$ cat config.mk
export PLATFORM = asap7
export DESIGN_NAME = button_pulse_conditioner
export DESIGN_NICKNAME = d
export VERILOG_FILES = /design/src/rtl/button_pulse_conditioner_pkg.sv /design/src/rtl/button_pulse_conditioner_debounce_channel.sv /design/src/rtl/button_pulse_conditioner.sv
export SDC_FILE = /design/constraint.sdc
export NUM_CORES = 1
export LEC_CHECK = 0
export ABC_AREA = 1
export BUFFER_PORTS_ARGS = -buffer_cell BUFx2_ASAP7_75t_R
export CAP_MARGIN = 20
export CORE_ASPECT_RATIO = 2
export CORE_MARGIN = 1.2
export CORE_UTILIZATION = 68
export CORNER = BC
export DETAILED_ROUTE_END_ITERATION = 10
export PLACE_DENSITY = 0.88
export SYNTH_ARGS = -nofsm -noshare
export SYNTH_HDL_FRONTEND = slang
export SYNTH_SLANG_ARGS = --single-unit
$ cat constraint.sdc
# times in ps, capacitances in fF
create_clock -name clock -period 510 [get_ports clock]
set_input_delay 25.5 -clock clock [delete_from_list [all_inputs] [get_ports clock]]
set_output_delay 25.5 -clock clock [all_outputs]
set_load 3 [all_outputs]
$ cat src/rtl/button_pulse_conditioner_pkg.sv
// button_pulse_conditioner_pkg: key indices and default timing for the push-button front end
package button_pulse_conditioner_pkg;
  localparam int KEY_LEFT = 0;
  localparam int KEY_RIGHT = 1;
  localparam int KEY_SHOOT = 2;
  localparam int KEY_STOP = 3;
  localparam int DEF_DEBOUNCE_CYCLES = 500000;
  localparam int DEF_REPEAT_CYCLES = 5000000;
endpackage

$ cat src/rtl/button_pulse_conditioner_debounce_channel.sv
// button_pulse_conditioner_debounce_channel: synchronise, debounce and press-detect one active-low key
module button_pulse_conditioner_debounce_channel
  import button_pulse_conditioner_pkg::*;
#(
  parameter int DEBOUNCE_CYCLES = DEF_DEBOUNCE_CYCLES,
  parameter int CNT_WIDTH = 20
) (
  input  logic clock,
  input  logic reset,
  input  logic key_n,
  output logic held,
  output logic press
);
  logic r_s1;
  logic r_sync;
  logic r_stable;
  logic r_press;
  logic [CNT_WIDTH-1:0] r_cnt;
  logic w_done;
  assign w_done = r_cnt == CNT_WIDTH'(DEBOUNCE_CYCLES - 1);
  assign held = r_stable;
  assign press = r_press;
  // two-flop synchroniser feeding a counter that accepts a new level only after it persists
  always_ff @(posedge clock or negedge reset) begin
    if (!reset) begin
      r_s1 <= 1'b0;
      r_sync <= 1'b0;
      r_stable <= 1'b0;
      r_press <= 1'b0;
      r_cnt <= '0;
    end else begin
      r_s1 <= ~key_n;
      r_sync <= r_s1;
      r_cnt <= (r_sync == r_stable || w_done) ? '0 : r_cnt + 1'b1;
      r_stable <= (r_sync != r_stable && w_done) ? r_sync : r_stable;
      r_press <= r_sync & ~r_stable & w_done;
    end
  end
endmodule

$ cat src/rtl/button_pulse_conditioner.sv
// button_pulse_conditioner: four debounced keys to arbitrated single-cycle pulses with shoot auto-repeat
module button_pulse_conditioner
  import button_pulse_conditioner_pkg::*;
#(
  parameter int DEBOUNCE_CYCLES = DEF_DEBOUNCE_CYCLES,
  parameter int CNT_WIDTH = 20,
  parameter int REPEAT_CYCLES = DEF_REPEAT_CYCLES,
  parameter int RPT_WIDTH = 23
) (
  input  logic       clock,
  input  logic       reset,
  input  logic [3:0] key_n,
  output logic       left_pulse,
  output logic       right_pulse,
  output logic       shoot_pulse,
  output logic       stop_pulse,
  output logic [3:0] held
);
  logic [3:0] w_press;
  logic [RPT_WIDTH-1:0] r_rcnt;
  logic w_rep;
  logic w_left;
  logic w_right;
  logic w_shoot;
  logic w_stop;
  for (genvar i = 0; i < 4; i++) begin : g_ch
    button_pulse_conditioner_debounce_channel #(
      .DEBOUNCE_CYCLES(DEBOUNCE_CYCLES),
      .CNT_WIDTH(CNT_WIDTH)
    ) u_ch (
      .clock(clock),
      .reset(reset),
      .key_n(key_n[i]),
      .held(held[i]),
      .press(w_press[i])
    );
  end
  assign w_rep = (REPEAT_CYCLES != 0) && held[KEY_SHOOT] && r_rcnt == RPT_WIDTH'(REPEAT_CYCLES - 1);
  // repeat counter restarts on each fresh shoot press and each repeat tick, idles while released
  always_ff @(posedge clock or negedge reset) begin
    if (!reset) r_rcnt <= '0;
    else r_rcnt <= (!held[KEY_SHOOT] || w_press[KEY_SHOOT] || w_rep) ? '0 : r_rcnt + 1'b1;
  end
  // stop overrides steering; simultaneous left and right cancel each other
  always_comb begin
    w_left = w_press[KEY_LEFT] & ~w_press[KEY_RIGHT] & ~w_press[KEY_STOP];
    w_right = w_press[KEY_RIGHT] & ~w_press[KEY_LEFT] & ~w_press[KEY_STOP];
    w_shoot = w_press[KEY_SHOOT] | w_rep;
    w_stop = w_press[KEY_STOP];
  end
  // register the arbitrated pulses so every output leaves a flop
  always_ff @(posedge clock or negedge reset) begin
    if (!reset) begin
      left_pulse <= 1'b0;
      right_pulse <= 1'b0;
      shoot_pulse <= 1'b0;
      stop_pulse <= 1'b0;
    end else begin
      left_pulse <= w_left;
      right_pulse <= w_right;
      shoot_pulse <= w_shoot;
      stop_pulse <= w_stop;
    end
  end
endmodule

**Yosys cells after proc, flatten, opt, wreduce, memory -nomap -nowiden**

Cells that the tools add are included.

- Bits in registers: 123
- Word-level logic and storage cells: 84
- Input port bits: 6
- Output and inout port bits: 8
- Bits in latches: 0
- RAM bits: 0
- Memory bits (read-only): 0
- Memories: 0

- Magnitude comparators: 0
- Eq/ne operators: 13
- Mux-type cells: 5
- Divide/modulo/power cells: 0
- Reduce and logical (&&, ||, !) cells: 12
- Add/subtract/negate cells: 5
- Multiply operators: 0
- Bitwise operators: 24
- Shifts and indexed selects: 0

Operator list:

| cell | count |
|---|---|
| $add 20x1->20 const B | 4 |
| $eq 20x19->1 const B | 4 |
| $mux 20 | 4 |
| $add 23x1->23 const B | 1 |
| $eq 23x23->1 const B | 1 |
| $mux 23 | 1 |
| $and 1x1->1 | 12 |
| $not 1->1 | 11 |
| $logic_or 1x1->1 | 6 |
| $logic_and 1x1->1 | 5 |
| $eq 1x1->1 | 4 |
| $ne 1x1->1 | 4 |
| $logic_not 1->1 | 1 |
| $or 1x1->1 | 1 |

**Depth between registers and ports, before layout**

Gate-level depths: netlist of the first run.

- Word-level depth: 4
- Mapped depth: 9

**Cells and area by module**

Synthesis of the first run repeated with hierarchy kept, for this count alone.

- Cells, all modules: 821
- Area total of the unflattened synthesis: 116.640 um^2

By module, submodules not included:

| module | area each (um^2) | times used | cells an instance | seq. area each (um^2) |
|---|---|---|---|---|
| button_pulse_conditioner_debounce_channel | 22.497 | 4 | 161 | 9.098 |
| button_pulse_conditioner | 26.652 | 1 | 177 | 10.235 |

**Worst setup path before layout of the first run**

OpenSTA, ideal clock, no wires.

- Path kind: register to register
- From: register g_ch[0].u_ch.r_cnt[4]
- To: register g_ch[0].u_ch.r_cnt[15]
- Path slack: 327.4 ps
- Clock period less this slack: 182.6 ps
- Buffers on the path: 2
- Setup time: 15.0 ps
- Data required time: 495.0 ps
- Arrival time: 167.5 ps
- Cell stages (with the launch flop): 9
- Path through: DFFASRHQNx1 > INVx1 > NAND2x1 > NOR2x1 > NAND3x1 > OAI21x1 > BUFx6f > BUFx12f > AOI21x1

- Cells in the longest elaborated chain, start to end: 3
- Elaborated cells on any way between the ends: 4
- Classes of those cells: add/sub: 1; eq/ne: 1; mux: 1; reduce/logical: 1

RTL lines:

| element | line | RTL |
|---|---|---|
| from (decl) | button_pulse_conditioner_debounce_channel.sv:18 | `logic [CNT_WIDTH-1:0] r_cnt;` |
| from (signal assigned) | button_pulse_conditioner_debounce_channel.sv:34 | `r_cnt <= (r_sync == r_stable \|\| w_done) ? '0 : r_cnt + 1'b1;` |
| parallel branches: the longest is 2 deep, another holds $add 20x1->20 | -- |  |
| $mux 20 (*) | button_pulse_conditioner_debounce_channel.sv:34 |  |

Every way passes the cells marked *.
A chain may end at the register's enable or synchronous reset.

**Worst setup path after layout of the first run**

- From: register r_rcnt[18]
- To: register r_rcnt[9]

- Cells in the longest elaborated chain, start to end: 4

RTL lines:

| element | line | RTL |
|---|---|---|
| from (decl) | button_pulse_conditioner.sv:20 | `logic [RPT_WIDTH-1:0] r_rcnt;` |
| from (signal assigned) | button_pulse_conditioner.sv:42 | `else r_rcnt <= (!held[KEY_SHOOT] \|\| w_press[KEY_SHOOT] \|\| w_rep) ? '0 : r_rcnt + 1'b1;` |
| $eq 23x23->1 | button_pulse_conditioner.sv:38 | `assign w_rep = (REPEAT_CYCLES != 0) && held[KEY_SHOOT] && r_rcnt == RPT_WIDTH'(REPEAT_CYCLES - 1);` |
| $logic_and 1x1->1 | button_pulse_conditioner.sv:38 |  |
| $logic_or 1x1->1 | button_pulse_conditioner.sv:42 |  |
| $mux 23 | button_pulse_conditioner.sv:42 |  |

No other way between the ends.

==> run metrics, run 1 <==
vias per cell 6.09; drt initial violations 89; worst path bufs/invs 0; Setup TNS 0 ps; Inserted Diodes 0; cell accounting for the most synthesized area DFFASRHQNx1; number of H-tree levels 4; Avg Cell Area, Syn 0.141 um^2; total global routing overflow 0; post-synthesis register bit count 123; Initial Util 69.9%; Synth warnings 1; RD Place Congestion 0.536; Pleak 58.4 nW; Layout Area Growth over Synthesis 12.1%; CP max-delay cell OAI21x1; worst skew pair latency 62 ps; Worst setup EP type flop; Critical Path Source Type flop; IO Count 14; number of core rows 67; delay-heaviest family, CP simple AND/OR/NAND/NOR gates; chip height 20.9 um; layout cell share with drive strength beyond 1 18.2%; Max Cap Viol 0; GRT Total Usage 9.45%; f_max 4.12 GHz; CP peak stage delay 84 ps; setup violators final 0; core area 166 um^2; Slew headroom 39.3%; largest net degree at the start of global routing 53; number of global-route vias before repair 6745; wire length per cell 1.58 um; critical path class reg2reg; Longest Clk Path Bufs 2; r2r startpoint r_rcnt[18]; die area 243 um^2; skew final 3.95 ps; post-synth top area share 40.2%; top post-synthesis cells by area DFFASRHQNx1, NOR2x1, NAND2x1; Crit Path Max Fanout 22; status completed; unrepaired setup endpoints after global routing no; Fillers 819; reg2reg setup slack 267 ps; Most Frequent Cell on Critical Path NOR2x1; worst-margin pin slew 194 ps; maximum VDD drop 2.73 mV; CTS tree built; Residual DRC 0; sequential share of the synthesized area 40.2%; crit path cell chain NOR2x1 -> AND3x1 -> NAND2x2 -> OAI21x1 -> NOR2x1; DR vias 6786; Pwr Density 5070 nW/um^2; # port buffers 13; Hold Crit Class in2async; final WL 1.76 mm; post-DP HPWL 1.32 mm; first-pass GRT wire length 3.01 mm; First-pass DRT Iterations 4; Tcrit/Tclk final 47.6%; Final Hold Violating Endpoints 0; Final #Nets 973; unique cell type count in the Yosys netlist 26; Mapped Cells 821; clock tree root buffer cell BUFx4; fin util 78.4%; FF-to-FF End r_rcnt[9]; clk sink count 123; Worst Path Required 560 ps; R2R depth 5; final critical-path required period 243 ps; CP arrival 293 ps; most common library cell in the layout ignoring fill and taps NOR2x1; commonest non-fill, non-tap cells in the layout NOR2x1, DFFASRHQNx1, TIEHIx1; TritonCTS buffer count 17; Worst-path clk slew 11 ps; ANT nets after route 0; post-synthesis cell area 116 um^2; DIE WIDTH 11.6 um; final slew viol count 0
## worst max-delay path by stage
stage          cells past startpoint  slack (ps)                      to                  start
6_report                           5         267               r_rcnt[9]             r_rcnt[18]
4_1_cts                            5         267              r_rcnt[12]             r_rcnt[18]
3_3_place_gp                       5         278               r_rcnt[9]             r_rcnt[18]
3_5_place_dp                       5         275              r_rcnt[12]             r_rcnt[18]
2_1_floorplan                      8         327  g_ch[0].u_ch.r_cnt[15]  g_ch[0].u_ch.r_cnt[4]
5_1_grt                            5         258               r_rcnt[9]             r_rcnt[18]
## layer usage
layer	global-route usage, %	wire length (um)	up-vias
M2	16.4	518	3837
M1	-	-	2707
M3	24.2	1120	207
M4	1.95	89	35
M6	0	0	0
M5	2.43	29	0
M7	0	0	-
## cells in the mapped netlist, drive strengths merged
| master | number |
|---|---|
| AND4 | 15 |
| DFFASRHQN | 123 |
| OA211 | 1 |
| AND2 | 29 |
| XOR2 | 40 |
| AND3 | 14 |
| INV | 96 |
| NAND2 | 111 |
| AO21 | 9 |
| NOR2 | 196 |
| OA21 | 2 |
| AOI21 | 35 |
| NAND3 | 43 |
| OR5 | 1 |
| OAI21 | 35 |
| NOR3 | 18 |
| BUF | 30 |
| TIEHI | 1 |
| XNOR2 | 22 |
## sequential cells by signal (all words and copies together) (netlist names)
| register | count |
|---|---|
| g_ch.u_ch.press | 4 |
| left_pulse | 1 |
| r_rcnt | 23 |
| g_ch.u_ch.r_s1 | 4 |
| g_ch.u_ch.r_cnt | 80 |
| right_pulse | 1 |
| g_ch.u_ch.held | 4 |
| stop_pulse | 1 |
| g_ch.u_ch.r_sync | 4 |
| shoot_pulse | 1 |
## report_power, final
group / switching (W) / internal, W / total [W] / leakage, nW
clock network: 0.000165 / 0.000238 / 0.000403 / 4.64
logic: 0.0000289 / 0.0000128 / 0.0000418 / 41.3
registers: 0.00000436 / 0.000212 / 0.000216 / 12.5
## final cells by class
cell class	instances	area (um^2)	area share, %
flip-flops and latches	123	46.6	35.8
clock inverters	12	1.02	0.784
multi-input cells	571	62.1	47.7
well taps	134	3.91	3.00
tie cells	123	5.38	4.13
inverters	96	4.26	3.27
repair buffers	35	2.83	2.17
clock buffers	20	4.07	3.13
## logic make-up (layout without fill, tap and decap cells)
logic type	count (synthesis)	in the layout	synth area share [%]
AO/OA/AOI/OAI	82	82	7.98
XOR/XNOR	62	62	8.56
buffers and inverters	126	163	6.35
flip-flops	123	123	40.2
other	1	123	0.0377
AND/OR/NAND/NOR	427	427	36.9
## worst min-delay path, stage by stage
cell	delay [ps]
BUFx2	10
BUFx2	11
BUFx2	11
BUFx3	14
BUFx16f	16
## metrics by stage
stage / setup slack [ps] / cell area (um^2) / hold WS, ps / power, W / std cells
after floorplan: 327 / 121 / 8.60 / 0.000251 / 943
after global placement: 278 / 123 / 30.2 / 0.000257 / 1061
after detailed placement: 275 / 124 / 30.4 / 0.000259 / 1062
after CTS: 267 / 130 / 5.66 / 0.000664 / 1114
after global routing: 258 / 130 / 5.75 / 0.000678 / 1114
final: 267 / 130 / 4.87 / 0.000661 / 1114
## repair_timing
action | in CTS | in global routing
hold buffers | 20 | 0
setup buffers | 0 | 0
endpoints found under the hold margin | 36 | 0
resized for setup | 0 | 0
(Power assumes the default switching activity.)
==> inputs of run 2 (changes only) <==
--- a/config.mk
+++ b/config.mk
@@ -10,10 +10,10 @@
 export CAP_MARGIN = 20
 export CORE_ASPECT_RATIO = 2
 export CORE_MARGIN = 1.2
-export CORE_UTILIZATION = 68
+export CORE_UTILIZATION = 63
 export CORNER = BC
 export DETAILED_ROUTE_END_ITERATION = 10
-export PLACE_DENSITY = 0.88
+export PLACE_DENSITY = 0.82
 export SYNTH_ARGS = -nofsm -noshare
 export SYNTH_HDL_FRONTEND = slang
 export SYNTH_SLANG_ARGS = --single-unit
==> constraint.sdc (replaced) <==
# times in ps, capacitances in fF
create_clock -name clock -period 230 [get_ports clock]
set_input_delay 11.5 -clock clock [delete_from_list [all_inputs] [get_ports clock]]
set_output_delay 11.5 -clock clock [all_outputs]
set_load 3 [all_outputs]
==> run 2 against run 1 <==
Via count grew 1.2%. Routed wire length is 4.0% higher. Sequential cell count did not move. Die area grew 6.6%. Setup slack got worse by 230 ps. Combinational power up 130%. Sequential share of layout area shrank 0.53 points. Critical path type unchanged. Largest cell class unchanged. Highest routed layer unchanged.
==> run metrics, run 2 (synthesis gave the netlist of run 1 again) <==
Fillers 959; vias per cell 6.04; most common library cell in the layout ignoring fill and taps NOR2x1; commonest non-fill, non-tap cells in the layout NOR2x1, DFFASRHQNx1, TIEHIx1; Final Hold Violating Endpoints 0; Longest Clk Path Bufs 2; Pwr Density 11300 nW/um^2; max FFs per register 80; first-pass GRT wire length 3.10 mm; Pleak 60.5 nW; Design Power 0.00149 W; Critical Path Source Type flop; number of H-tree levels 4; IO Count 14; setup bufs post-CTS 0; Max Cap Viol 0; register area 46.6 um^2; Slew headroom 53.6%; drt initial violations 115; Top reg by flops g_ch.u_ch.r_cnt; Residual DRC 0; largest net degree at the start of global routing 41; Layout Area Growth over Synthesis 13.8%; clk sink count 123; CTS tree built; M3 Wirelength 1.16 mm; GRT Total Usage 9.00%; Tcrit/Tclk final 85.9%; die area 259 um^2; setup violators final 0; WL M2 565 um; number of core rows 70; CP arrival 242 ps; DR vias 6868; Crit Path Max Fanout 19; worst skew pair latency 62 ps; status completed; TritonCTS buffer count 17; Multi-input gate area 62.1 um^2; layout cell share with drive strength beyond 1 19.6%; skew final 4.50 ps; Worst Path Required 275 ps; unrepaired setup endpoints after global routing no; Worst setup EP type flop; final WL 1.83 mm; final slew viol count 0; Inserted Diodes 0; final critical-path required period 197 ps; worst-margin pin slew 149 ps; number of global-route vias before repair 6826; First-pass DRT Iterations 2; Worst-path clk slew 11 ps; WL M4 76 um; Setup TNS 0 ps; # port buffers 13; PnR worst setup slack 32.5 ps; setup slack at placement 38.2 ps; maximum VDD drop 5.87 mV; RD Place Congestion 0.532; ANT nets after route 0; critical path class reg2reg; Initial Util 64.3%; chip height 21.6 um; clock tree root buffer cell BUFx4; post-DP HPWL 1.39 mm; core area 181 um^2; Final #Nets 991; wire length per cell 1.60 um; cts repair resizes 0; Hold Crit Class in2async; DIE WIDTH 12 um; total global routing overflow 0; f_max 5.06 GHz; hold-fix buffers at CTS 24; biggest registers after layout g_ch.u_ch.r_cnt (80), r_rcnt (23)
run 2: power by group:
| part | leakage (nW) | switching (W) | internal [W] |
|---|---|---|---|
| sequential | 12.5 | 0.00000949 | 0.000470 |
| clock | 4.81 | 0.000346 | 0.000571 |
| combinational | 43.3 | 0.0000661 | 0.0000317 |
run 2: worst paths after layout:
kind | start | end | slack, ps | cells past startpoint
worst max register to register | g_ch[0].u_ch.r_cnt[0] | g_ch[0].u_ch.r_cnt[15] | 33 | 7
worst min-delay path | reset | g_ch[2].u_ch.r_cnt[10] | 3 | 5
min in group clock | key_n[2] | g_ch[2].u_ch.r_s1 | 11 | 7
worst max-delay path | g_ch[0].u_ch.r_cnt[0] | g_ch[0].u_ch.r_cnt[15] | 33 | 7
worst min register to register | g_ch[1].u_ch.r_s1 | g_ch[1].u_ch.r_sync | 30 | 1
max in group asynchronous | reset | g_ch[3].u_ch.r_cnt[5] | 163 | 5
run 2: worst max-delay path, cell delays in order, from the launching register on:
cell	delay [ps]
DFFASRHQNx1	52
NOR2x2	17
NAND2x2	21
INVx2	9
NAND2x1	18
OAI21x1	8
BUFx3	31
AOI21x1	16
run 2: final cells by class:
class	count	area share (%)
multi-input combinational	571	47.0
clock inverter	8	0.508
inverter	96	3.22
timing repair buffer	53	3.33
tie	123	4.07
clock buffer	24	3.49
sequential	123	35.3
tap	140	3.09
run 2: per-stage QoR:
step	instances	util, %	cell area, um^2	hold slack, ps
final	1138	73.1	132	3.15
after global routing	1138	73.1	132	2.79
after CTS	1138	73.1	132	1.76
after detailed placement	1082	69.2	125	16.6
after global placement	1082	69.2	125	16.2
after floorplan	943	-	121	-5.40
run 2: per-layer routing:
layer  share of wire (%)  track usage (%)  vias up
M1                     -                -     2743
M2                    31             15.9     3913
M3                    64             23.4      197
M4                   4.2             1.82       15
M5                   1.1             1.73        0
M6                     0                0        0
M7                     0                0        -
==> inputs of run 3 (changes only) <==
--- a/config.mk
+++ b/config.mk
@@ -9,7 +9,6 @@
 export BUFFER_PORTS_ARGS = -buffer_cell BUFx2_ASAP7_75t_R
 export CAP_MARGIN = 20
 export CORE_ASPECT_RATIO = 2
-export CORE_MARGIN = 1.2
 export CORE_UTILIZATION = 63
 export CORNER = BC
 export DETAILED_ROUTE_END_ITERATION = 10
==> run 3 against run 2 <==
Cell count is 0.35% higher. Cell area is 0.12% higher. Maximum frequency decreased by 1.7%. Hold slack better by 8.3 ps. Routed wire length is 0.16% higher. Register-to-register slack got worse by 3 ps. Non-clock buffer count up 4. Global-route usage rose by 0.60 points. Combinational power is 1% higher. Via count is 0.31% higher. Largest power group unchanged.
==> run metrics, run 3 (synthesis gave the netlist of run 1 again) <==
status completed; worst-margin pin slew 192 ps; Seq pwr share 33.7%; # port buffers 13; total global routing overflow 0; Layout Area Growth over Synthesis 13.9%; chip height 21.2 um; Net Switching 0.000465 W; Hold Crit Class in2async; CTS tree built; post-DP HPWL 1.38 mm; Final Hold Violating Endpoints 0; Pwr Density 10700 nW/um^2; skew final 4.27 ps; drt initial violations 72; setup bufs post-CTS 0; Initial Util 64.3%; maximum VDD drop 6.13 mV; final WL 1.83 mm; GRT Total Usage 9.60%; CP arrival 247 ps; vias per cell 6.03; Post-Place Cells 1084; clk sink count 123; Top reg by flops g_ch.u_ch.r_cnt; P_int 0.000955 W; die area 246 um^2; First-pass DRT Iterations 3; Worst Path Required 277 ps; largest net degree at the start of global routing 51; Inserted Diodes 0; WL M2 561 um; DR vias 6889; setup violators final 0; layout cell share with drive strength beyond 1 20.0%; Slew headroom 39.9%; Setup TNS 0 ps; core area 181 um^2; M3 Wirelength 1.16 mm; Non-Filler Instances 1142; Tcrit/Tclk final 87.3%; RD Place Congestion 0.540; Pleak 60.3 nW; f_max 4.98 GHz; most common library cell in the layout ignoring fill and taps NOR2x1; Critical Path Source Type flop; wire length per cell 1.60 um; number of core rows 70; commonest non-fill, non-tap cells in the layout NOR2x1, DFFASRHQNx1, TIEHIx1; WL M4 72 um; Crit Path Max Fanout 20; ANT nets after route 0; first-pass GRT wire length 3.10 mm; Comb power frac 7.0%; biggest registers after layout g_ch.u_ch.r_cnt (80), r_rcnt (23); Worst setup EP type flop; max FFs per register 80; Final #Nets 995; DIE WIDTH 11.6 um; final critical-path required period 201 ps; final slew viol count 0; Longest Clk Path Bufs 2; worst skew pair latency 63 ps; Worst-path clk slew 12 ps; TritonCTS buffer count 17; Max Cap Viol 0; IO Count 14; critical path class reg2reg; Fillers 936; number of H-tree levels 4; unrepaired setup endpoints after global routing no; clock tree root buffer cell BUFx4; Net Sw Frac 32.7%; Residual DRC 0; number of global-route vias before repair 6776; power share of the clock group 59.4%
-- run 3: changes by cell type in the layout (fill, tap and decap cells not counted), moves of 2 or more --
cell / change
BUFx3: +3
BUFx8: -4
INVx5: +4
BUFx12: -2
CKINVDCx5p33: +2
-- run 3: area by class of cell --
| class | count | area (um^2) | area share, % |
|---|---|---|---|
| Clock inverter | 15 | 1.81 | 1.37 |
| Multi-Input combinational cell | 571 | 62.1 | 46.9 |
| Tie cell | 123 | 5.38 | 4.07 |
| Tap cell | 140 | 4.08 | 3.09 |
| Timing Repair Buffer | 57 | 4.67 | 3.53 |
| Inverter | 96 | 4.26 | 3.22 |
| Sequential cell | 123 | 46.6 | 35.3 |
| Clock buffer | 17 | 3.37 | 2.55 |
-- run 3: metrics by stage --
stage / util [%] / setup WS [ps] / area, um^2 / hold WS [ps] / power (W)
2_1_floorplan: - / 47.4 / 121 / -5.40 / 0.000557
5_1_grt: 73.2 / 22.0 / 132 / 8.45 / 0.00146
3_5_place_dp: 69.3 / 34.7 / 125 / 16.6 / 0.000577
3_3_place_gp: 69.3 / 37.9 / 125 / 16.2 / 0.000576
4_1_cts: 73.2 / 33.2 / 132 / 0.485 / 0.00143
6_report: 73.2 / 29.2 / 132 / 11.5 / 0.00142
-- run 3: worst max-delay path, cell delays in order, from the launching register on --
cell,delay (ps)
DFFASRHQNx1,48
NOR2x1,21
NAND2x2,21
INVx1,17
NAND3x1,22
OAI21x1,10
BUFx6f,21
AOI21x1,15
-- run 3: power groups by stage --
stage	registers, W	clock network, W	logic (W)
floorplan	0.000489	0	0.0000687
global placement	0.000489	0	0.0000873
detailed placement	0.000489	0	0.0000876
CTS	0.000479	0.000852	0.0000977
global route	0.000479	0.000877	0.000104
finish	0.000479	0.000843	0.0000988
-- run 3: per-layer routing --
layer	global-route usage (%)	vias up	share of wire [%]
M7	0	-	0
M6	0	0	0
M5	2.56	0	1.8
M4	1.66	27	3.9
M3	24.2	162	63
M2	17.4	3949	31
M1	-	2751	-
-- run 3: what timing repair did --
item / in CTS / in global routing
hold buffers: 25 / 1
resized for setup: 0 / 0
hold endpoints to repair: 54 / 5
-- run 3: worst paths after layout --
check                      depth (start not counted)                   from  slack, ps                      to
max                                                7  g_ch[1].u_ch.r_cnt[0]         29  g_ch[1].u_ch.r_cnt[15]
min                                                6                  reset         11  g_ch[3].u_ch.r_cnt[15]
max reg2reg                                        7  g_ch[1].u_ch.r_cnt[0]         29  g_ch[1].u_ch.r_cnt[15]
min reg2reg                                        1      g_ch[1].u_ch.r_s1         29     g_ch[1].u_ch.r_sync
max in group asynchronous                          6                  reset        143   g_ch[1].u_ch.r_cnt[3]
min in group clock                                 7               key_n[3]         12       g_ch[3].u_ch.r_s1
